--- config.mk ---
export PLATFORM = ihp-sg13g2
export DESIGN_NAME = thread_pc_sched_flat
export DESIGN_NICKNAME = d
export VERILOG_FILES = /design/src/rtl/thread_pc_sched_pkg.sv /design/src/rtl/thread_pc_sched_if.sv /design/src/rtl/thread_pc_sched_rr_arbiter.sv /design/src/rtl/thread_pc_sched.sv /design/src/flat_wrapper.sv
export SDC_FILE = /design/constraint.sdc
export NUM_CORES = 1
export LEC_CHECK = 0
export ABC_AREA = 0
export BUFFER_PORTS_ARGS = -buffer_cell sg13g2_buf_2
export CORE_MARGIN = 22
export CORE_UTILIZATION = 40
export CTS_CLUSTER_SIZE = 6
export DETAILED_ROUTE_END_ITERATION = 6
export GPL_TIMING_DRIVEN = 0
export HOLD_SLACK_MARGIN = 0.05
export SLEW_MARGIN = 20
export SYNTH_ARGS = -nofsm -noshare
export SYNTH_HDL_FRONTEND = slang
export SYNTH_SLANG_ARGS = --single-unit
--- constraint.sdc ---
create_clock -name clk -period 2.15 [get_ports clk]
set_clock_uncertainty 0.2 [all_clocks]
set_input_delay 0.1075 -clock clk [delete_from_list [all_inputs] [get_ports clk]]
set_output_delay 0.1075 -clock clk [all_outputs]
set_load 0.005 [all_outputs]
--- src/rtl/thread_pc_sched_pkg.sv ---
// Shared definitions for the barrel-thread fetch scheduler: thread index width
// and default PC parameters.
package thread_pkg;

    localparam int unsigned DEFAULT_PC_STEP  = 4;
    localparam int unsigned DEFAULT_RESET_PC = 0;

    function automatic int tid_width(input int n);
        return (n <= 1) ? 1 : $clog2(n);
    endfunction

endpackage

--- src/rtl/thread_pc_sched_if.sv ---
// Fetch-scheduler bus: control, redirect and host-load inputs, plus the
// issued PC/thread outputs. master drives the controls; slave is the scheduler.
interface thread_pc_sched_if
    import thread_pkg::*;
#(
    parameter int NUM_THREADS = 4,
    parameter int PC_WIDTH    = 32
) ();
    localparam int TID_W = tid_width(NUM_THREADS);

    logic                   pc_en;
    logic [NUM_THREADS-1:0] thread_active;
    logic                   redirect_valid;
    logic [TID_W-1:0]       redirect_tid;
    logic [PC_WIDTH-1:0]    redirect_pc;
    logic                   pc_load_we;
    logic [TID_W-1:0]       pc_load_tid;
    logic [PC_WIDTH-1:0]    pc_load_val;
    logic [PC_WIDTH-1:0]    pc_out;
    logic [TID_W-1:0]       tid_out;
    logic [NUM_THREADS-1:0] tid_onehot_out;
    logic                   issue_valid;

    modport master (
        output pc_en, thread_active, redirect_valid, redirect_tid, redirect_pc,
               pc_load_we, pc_load_tid, pc_load_val,
        input  pc_out, tid_out, tid_onehot_out, issue_valid
    );

    modport slave (
        input  pc_en, thread_active, redirect_valid, redirect_tid, redirect_pc,
               pc_load_we, pc_load_tid, pc_load_val,
        output pc_out, tid_out, tid_onehot_out, issue_valid
    );
endinterface

--- src/rtl/thread_pc_sched_rr_arbiter.sv ---
// Combinational round-robin picker: first set mask bit after last_ptr,
// wrapping, with last_ptr itself considered last.
module rr_arbiter
    import thread_pkg::*;
#(
    parameter int NUM_THREADS = 4,
    parameter int TID_W       = tid_width(NUM_THREADS)
) (
    input  logic [NUM_THREADS-1:0] mask,
    input  logic [TID_W-1:0]       last_ptr,
    output logic [TID_W-1:0]       grant,
    output logic                   any_grant
);
    logic [TID_W-1:0] idx;

    always_comb begin
        grant     = '0;
        any_grant = 1'b0;
        idx       = '0;
        for (int k = 1; k <= NUM_THREADS; k++) begin
            idx = TID_W'((int'(last_ptr) + k) % NUM_THREADS);
            if (!any_grant && mask[idx]) begin
                any_grant = 1'b1;
                grant     = idx;
            end
        end
    end
endmodule

--- src/rtl/thread_pc_sched.sv ---
// Barrel-thread fetch scheduler: one PC per hardware thread, round-robin issue
// over active threads, with MEM-stage redirects and host PC loads.
module thread_pc_sched
    import thread_pkg::*;
#(
    parameter int          NUM_THREADS = 4,
    parameter int          PC_WIDTH    = 32,
    parameter int unsigned PC_STEP     = DEFAULT_PC_STEP,
    parameter int unsigned RESET_PC    = DEFAULT_RESET_PC
) (
    input logic             clk,
    input logic             reset,
    thread_pc_sched_if.slave bus
);
    localparam int TID_W = tid_width(NUM_THREADS);
    localparam logic [PC_WIDTH-1:0] RST_PC = PC_WIDTH'(RESET_PC);
    localparam logic [PC_WIDTH-1:0] STEP   = PC_WIDTH'(PC_STEP);

    logic [PC_WIDTH-1:0]    pc_q [NUM_THREADS];
    logic [TID_W-1:0]       rr_ptr;
    logic [TID_W-1:0]       grant;
    logic                   any_grant;

    logic [PC_WIDTH-1:0]    pc_p1;
    logic [TID_W-1:0]       tid_p1;
    logic [NUM_THREADS-1:0] onehot_p1;
    logic                   vld_p1;

    rr_arbiter #(
        .NUM_THREADS (NUM_THREADS),
        .TID_W       (TID_W)
    ) u_arb (
        .mask      (bus.thread_active),
        .last_ptr  (rr_ptr),
        .grant     (grant),
        .any_grant (any_grant)
    );

    logic issue_now;
    assign issue_now = bus.pc_en && any_grant;

    // Selection -> issue registers; PC array updated on the same edge
    always_ff @(posedge clk) begin
        if (reset) begin
            rr_ptr    <= TID_W'(NUM_THREADS - 1);
            pc_p1     <= RST_PC;
            tid_p1    <= '0;
            onehot_p1 <= '0;
            vld_p1    <= 1'b0;
            for (int i = 0; i < NUM_THREADS; i++) pc_q[i] <= RST_PC;
        end else begin
            if (bus.pc_en) begin
                if (any_grant) begin
                    pc_p1     <= pc_q[grant];
                    tid_p1    <= grant;
                    onehot_p1 <= NUM_THREADS'(1) << grant;
                    vld_p1    <= 1'b1;
                    rr_ptr    <= grant;
                end else begin
                    onehot_p1 <= '0;
                    vld_p1    <= 1'b0;
                end
            end
            // Out-of-range thread indices never match, so they are ignored
            for (int i = 0; i < NUM_THREADS; i++) begin
                if (bus.redirect_valid && bus.redirect_tid == TID_W'(i))
                    pc_q[i] <= bus.redirect_pc;
                else if (bus.pc_load_we && bus.pc_load_tid == TID_W'(i))
                    pc_q[i] <= bus.pc_load_val;
                else if (issue_now && grant == TID_W'(i))
                    pc_q[i] <= pc_q[i] + STEP;
            end
        end
    end

    assign bus.pc_out         = pc_p1;
    assign bus.tid_out        = tid_p1;
    assign bus.tid_onehot_out = onehot_p1;
    assign bus.issue_valid    = vld_p1;
endmodule
--- src/flat_wrapper.sv ---
// flat-port wrapper written by rule: the top's interface ports become plain ports
module thread_pc_sched_flat import thread_pkg::*;
#(
    parameter int          NUM_THREADS = 4,
    parameter int          PC_WIDTH    = 32,
    parameter int unsigned PC_STEP     = DEFAULT_PC_STEP,
    parameter int unsigned RESET_PC    = DEFAULT_RESET_PC
)
  (clk, reset, bus_pc_en, bus_thread_active, bus_redirect_valid, bus_redirect_tid, bus_redirect_pc, bus_pc_load_we, bus_pc_load_tid, bus_pc_load_val, bus_pc_out, bus_tid_out, bus_tid_onehot_out, bus_issue_valid);
  thread_pc_sched_if #(.NUM_THREADS(NUM_THREADS), .PC_WIDTH(PC_WIDTH)) bus_i ();
  input logic clk;
  input logic reset;
  input wire logic [$bits(bus_i.pc_en)-1:0] bus_pc_en;
  input wire logic [$bits(bus_i.thread_active)-1:0] bus_thread_active;
  input wire logic [$bits(bus_i.redirect_valid)-1:0] bus_redirect_valid;
  input wire logic [$bits(bus_i.redirect_tid)-1:0] bus_redirect_tid;
  input wire logic [$bits(bus_i.redirect_pc)-1:0] bus_redirect_pc;
  input wire logic [$bits(bus_i.pc_load_we)-1:0] bus_pc_load_we;
  input wire logic [$bits(bus_i.pc_load_tid)-1:0] bus_pc_load_tid;
  input wire logic [$bits(bus_i.pc_load_val)-1:0] bus_pc_load_val;
  output wire logic [$bits(bus_i.pc_out)-1:0] bus_pc_out;
  output wire logic [$bits(bus_i.tid_out)-1:0] bus_tid_out;
  output wire logic [$bits(bus_i.tid_onehot_out)-1:0] bus_tid_onehot_out;
  output wire logic [$bits(bus_i.issue_valid)-1:0] bus_issue_valid;
  assign bus_i.pc_en = bus_pc_en;
  assign bus_i.thread_active = bus_thread_active;
  assign bus_i.redirect_valid = bus_redirect_valid;
  assign bus_i.redirect_tid = bus_redirect_tid;
  assign bus_i.redirect_pc = bus_redirect_pc;
  assign bus_i.pc_load_we = bus_pc_load_we;
  assign bus_i.pc_load_tid = bus_pc_load_tid;
  assign bus_i.pc_load_val = bus_pc_load_val;
  assign bus_pc_out = bus_i.pc_out;
  assign bus_tid_out = bus_i.tid_out;
  assign bus_tid_onehot_out = bus_i.tid_onehot_out;
  assign bus_issue_valid = bus_i.issue_valid;
  thread_pc_sched #(.NUM_THREADS(NUM_THREADS), .PC_WIDTH(PC_WIDTH), .PC_STEP(PC_STEP), .RESET_PC(RESET_PC)) u_core (.clk(clk), .reset(reset), .bus(bus_i));
endmodule
== Yosys cells after proc, flatten, opt, wreduce, memory -nomap -nowiden ==
Memories as Yosys holds them, arrays and structs flattened. A register that Yosys moved wholly into a read port is not among the register bits.
Index checks and enable logic that the tools add are counted.

* Bitwise gates (word level): 12
* Equal/unequal tests: 9
* Reduce and logical (&&, ||, !) cells: 23
* Shift operators: 1
* Order comparisons: 4
* Multiplexer cells: 80
* Add/subtract/negate cells: 8

{| class="wikitable"
|+ Operators with widths
! operator !! number
|-
| 32-bit two-way mux || 12
|-
| 32-bit by 3-bit adder with 32-bit output (second input constant) || 4
|-
| 1-bit two-way mux || 59
|-
| 1-bit logical AND || 16
|-
| 2-bit == test (second input constant) || 6
|-
| 2-bit by 3-bit < comparator with 1-bit output (second input constant) || 4
|-
| 1-bit OR || 12
|-
| 1-bit binary-select mux with 2-bit select || 4
|-
| 2-bit two-way mux || 4
|-
| 2-bit by 1-bit == test with 1-bit output (second input constant) || 3
|-
| 2-bit logical NOT || 3
|-
| 2-bit by 1-bit adder with 2-bit output (second input constant) || 2
|-
| 2-bit adder (second input constant) || 2
|-
| 4-bit two-way mux || 1
|-
| 1-bit by 2-bit << shifter with 4-bit output (first input constant) || 1
|-
| 1-bit logical NOT || 3
|-
| 2-bit AND reduction || 1
|}

* Output and inout port bits: 39
* Logic and storage cells: 142
* Input bits: 77
* Memories: 1
* RAM bits: 128
* Flip-flop bits (word level): 9

{| class="wikitable"
|+ Memory list
! memory !! depth !! bits a word !! rd ports !! clocked after Yosys merged registers in !! write ports !! RTL line !! source
|-
| u_core.pc_q || 4 || 32 || 5 || 1 || 4 || thread_pc_sched.sv:19 || <nowiki>logic [PC_WIDTH-1:0] pc_q [NUM_THREADS];</nowiki>
|}

== Logic depth before layout (Yosys ltp) ==
* Depth after elaboration: 21
* Depth in mapped cells: 11
* Depth with buffers taken out: 6

== Modules after synthesis ==
Synthesis repeated with hierarchy kept, for this count alone.

* Cell total of the unflattened synthesis: 1,295
* Area total of the unflattened synthesis: 20,406.6 sq um

{| class="wikitable"
|+ Modules (own cells, without submodules)
! module !! times used !! cells an instance !! area an instance (sq um) !! seq. area each (sq um)
|-
| thread_pc_sched || 1 || 1,280 || 20,257.9 || 8,279.1
|-
| rr_arbiter || 1 || 15 || 148.7 || 0.0
|}

== Worst setup path after synthesis ==
OpenSTA, ideal clock, no wires.

* Kind: register to register
* From: memory u_core.pc_q[3][2]
* To: memory u_core.pc_q[3][22]
* Library setup time: 0.126 ns
* Setup slack: 0.546 ns
* Clock period less this slack: 1.604 ns
* Required time: 1.824 ns
* Buffers on the path: 4
* Stages on the path, launching flop included: 11
* Arrival: 1.278 ns
* Cells stage by stage: dfrbpq_1 > buf_2 > and4_1 > buf_1 > and4_1 > buf_2 > nand4_1 > buf_2 > nor4_1 > xnor2_1 > o21ai_1

{| class="wikitable"
|+ RTL lines
! what !! RTL line
|-
| start, declared || thread_pc_sched.sv:19
|}

==> run summary <==
fin. max-slew vios: 0
final worst path period share: 98.09%
max-fanout violation count: 1
input/output buffers: 112
WHS: 0.07521 ns
Syn Inst Count: 1247
Bufs on Longest Clock Path: 3
Clock Latency Late Sink: 0.38 ns
drt first pass iters: 5
GP Congestion: 0.5420
Total Power: 9.229 mW
R2R depth: 11
Yosys Warn Count: 1
Root Buffer: buf_8
ANT cells: 0
die footprint: 0.07171 sq mm
Metal4 WL: 6870 um
die width: 267.8 um
global-route wire length before repair: 92880 um
Final WS setup: 0.04117 ns
ys flop type: dfrbpq_1
worst slew pin tran: 0.5626 ns
drt wl/cell: 36.65 um
dpl ws: -0.3021 ns
Worst setup SP type: input port
Mean Syn Cell Area: 16.06 sq um
static leakage power: 1625 nW
Synth Cell Area: 0.02003 sq mm
Yosys top cell area share: 41.34%
worst min-delay path class: in -> reg
critical path class: in -> reg
CTS Buf Count: 49
placement row count: 59
via count: 11770
uppermost layer routed: Metal5
gr usage total: 11.75%
tapcell count: 0
commonest cells after routing, fill and taps aside: 169 x dfrbpq_1, 169 x tiehi, 160 x buf_1, 147 x buf_2, 126 x o21ai_1
drt via density: 6.621
CP Max Fanout: 8
hold depth: 7
hpwl dp: 50760 um
Final Hold Viols: 0
sequential share of the synthesized area: 41.34%
clock power share: 36.3%
GRT overflow: 0
peak supply drop: 19160 uV
top cell type by total area after synthesis: dfrbpq_1
remaining antenna violation count: 0
Logic pwr share: 14.0%
max-capacitance violation count: 0
Metal2 wire length: 29140 um
fin crit period: 2.109 ns
area grow syn2layout: 31.59%
Layout Nets: 1847
IO Count: 116
share of cells above drive strength 1: 12.49%
starting density of the core: 40.15%
H-tree depth: 5
crit path DAT: 2.16 ns
cell area power density: 350.1 mW/mm^2
status: finished, violations left
CTS tree: built
Final setup viols: 0
Clock Sinks: 169
top cells by area, synth: dfrbpq_1 41%, xnor2_1 6.5%, mux4_1 6.1%
critical path endpoint category: register
total core area: 0.04989 sq mm
normalized max-slew margin: 77.56%
initial antenna violation count: 0
Detailed Route Iter0 Violations: 1057
Metal3 WL post-DR: 28740 um
Detailed Route WL: 65130 um
sequential share of power: 49.8%
Die Y: 267.8 um
P_int: 7.279 mW
failing checks: max-fanout violations
post-route cell area: 0.02636 sq mm
Psw: 1.948 mW
vias in the first global route: 11450
Cell variety after synth: 36
sw frac: 21.11%
flops & latches, synth: 169
CTS clk-pin slew, worst paths: 0.03 ns
largest net degree at the start of global routing: 17
RSZ-0062 raised after global routing: false
DRC: 0
# fillers: 2835
Peak Freq: 474.2 MHz
Area after DPL: 0.02283 sq mm
Critical Path RT: 2.20 ns
-- area by class of cell --
cell class              instances  area (sq um)  share of cell area (%)
tie cells                     169          1227                   4.653
clock inverters                 9         48.99                  0.1858
multi-input cells             884         10450                   39.66
inverters                      69         375.6                   1.425
repair buffers                305          3502                   13.28
flip-flops and latches        169          8279                   31.41
plain buffers                 123         968.9                   3.676
clock buffers                  49          1504                   5.706
-- synth_stat cells (all sizes together), types with 6 or more instances --
master,n
or2,34
and2,14
and3,7
xor2,19
o21ai,126
mux4,32
nor3,35
nor2b,13
inv,69
nor4,71
a22oi,97
mux2,66
nor2,48
xnor2,89
dfrbpq,169
buf,124
nand3,40
nand4,43
a221oi,6
a21oi,18
nand2,110
-- worst paths after layout --
| path | end | slack (ns) | startpoint |
|---|---|---|---|
| max | u_core.pc_q[3][23] | 0.04 | reset |
| min | u_core.pc_q[0][20] | 0.08 | bus_pc_load_tid[0] |
| max reg2reg | u_core.pc_q[0][29] | 0.05 | u_core.pc_q[0][2] |
| min reg2reg | u_core.bus.tid_out[1] | 0.10 | u_core.bus.tid_out[1] |
-- routing by layer --
layer   up-vias  track usage, %
Metal5        -          0.1143
Metal4       38           1.889
Metal3      727           18.56
Metal2     5473           27.59
Metal1     5527               -
-- cell families after synthesis --
group,count (synthesis),synth area share (%)
buf+inv,193,6.713
mux,98,12.08
compound gates,248,12.28
simple gates,430,19.73
flops,169,41.34
xor+xnor,108,7.828
other cells,1,0.03624
-- through the flow --
stage	instances	TNS, ns	util (%)
2_1_floorplan	1415	0	-
3_3_place_gp	1527	-1.153	44.64
3_5_place_dp	1604	-10.80	45.76
4_1_cts	1774	-0.003793	52.59
5_1_grt	1777	0	52.84
6_report	1777	0	52.84
-- state kept, by name (all words and copies together), names as in the netlist --
register	flops
u_core.bus.issue_valid	1
u_core.pc_q	128
u_core.bus.pc_out	32
u_core.rr_ptr	2
u_core.bus.tid_out	2
u_core.bus.tid_onehot_out	4
-- power by group through the flow --
stage	Sequential, mW	Clock [mW]	Combinational (mW)
after floorplan	4.59	0	0.654
after global placement	4.62	0	1.04
after detailed placement	4.63	0	1.11
after CTS	4.59	3.34	1.24
after global routing	4.61	3.48	1.36
final	4.59	3.35	1.29
-- worst max-delay path: stages --
cell and delay [ns]:
buf_1 0.06, buf_1 0.18, inv_1 0.08, buf_2 0.11
buf_1 0.22, nand2_1 0.10, nor2_1 0.15, buf_1 0.21
buf_2 0.23, buf_1 0.17, a22oi_1 0.09, dlygate4sd3_1 0.41
o21ai_1 0.04
-- timing repair --
action	4_1_cts	5_1_grt
endpoints found under the setup margin	61	80
endpoints found under the hold margin	137	0
resized for setup	8	22
setup buffers	1	4
pin swaps	1	5
hold buffers	111	0
Power figures use the tool's default switching activity.
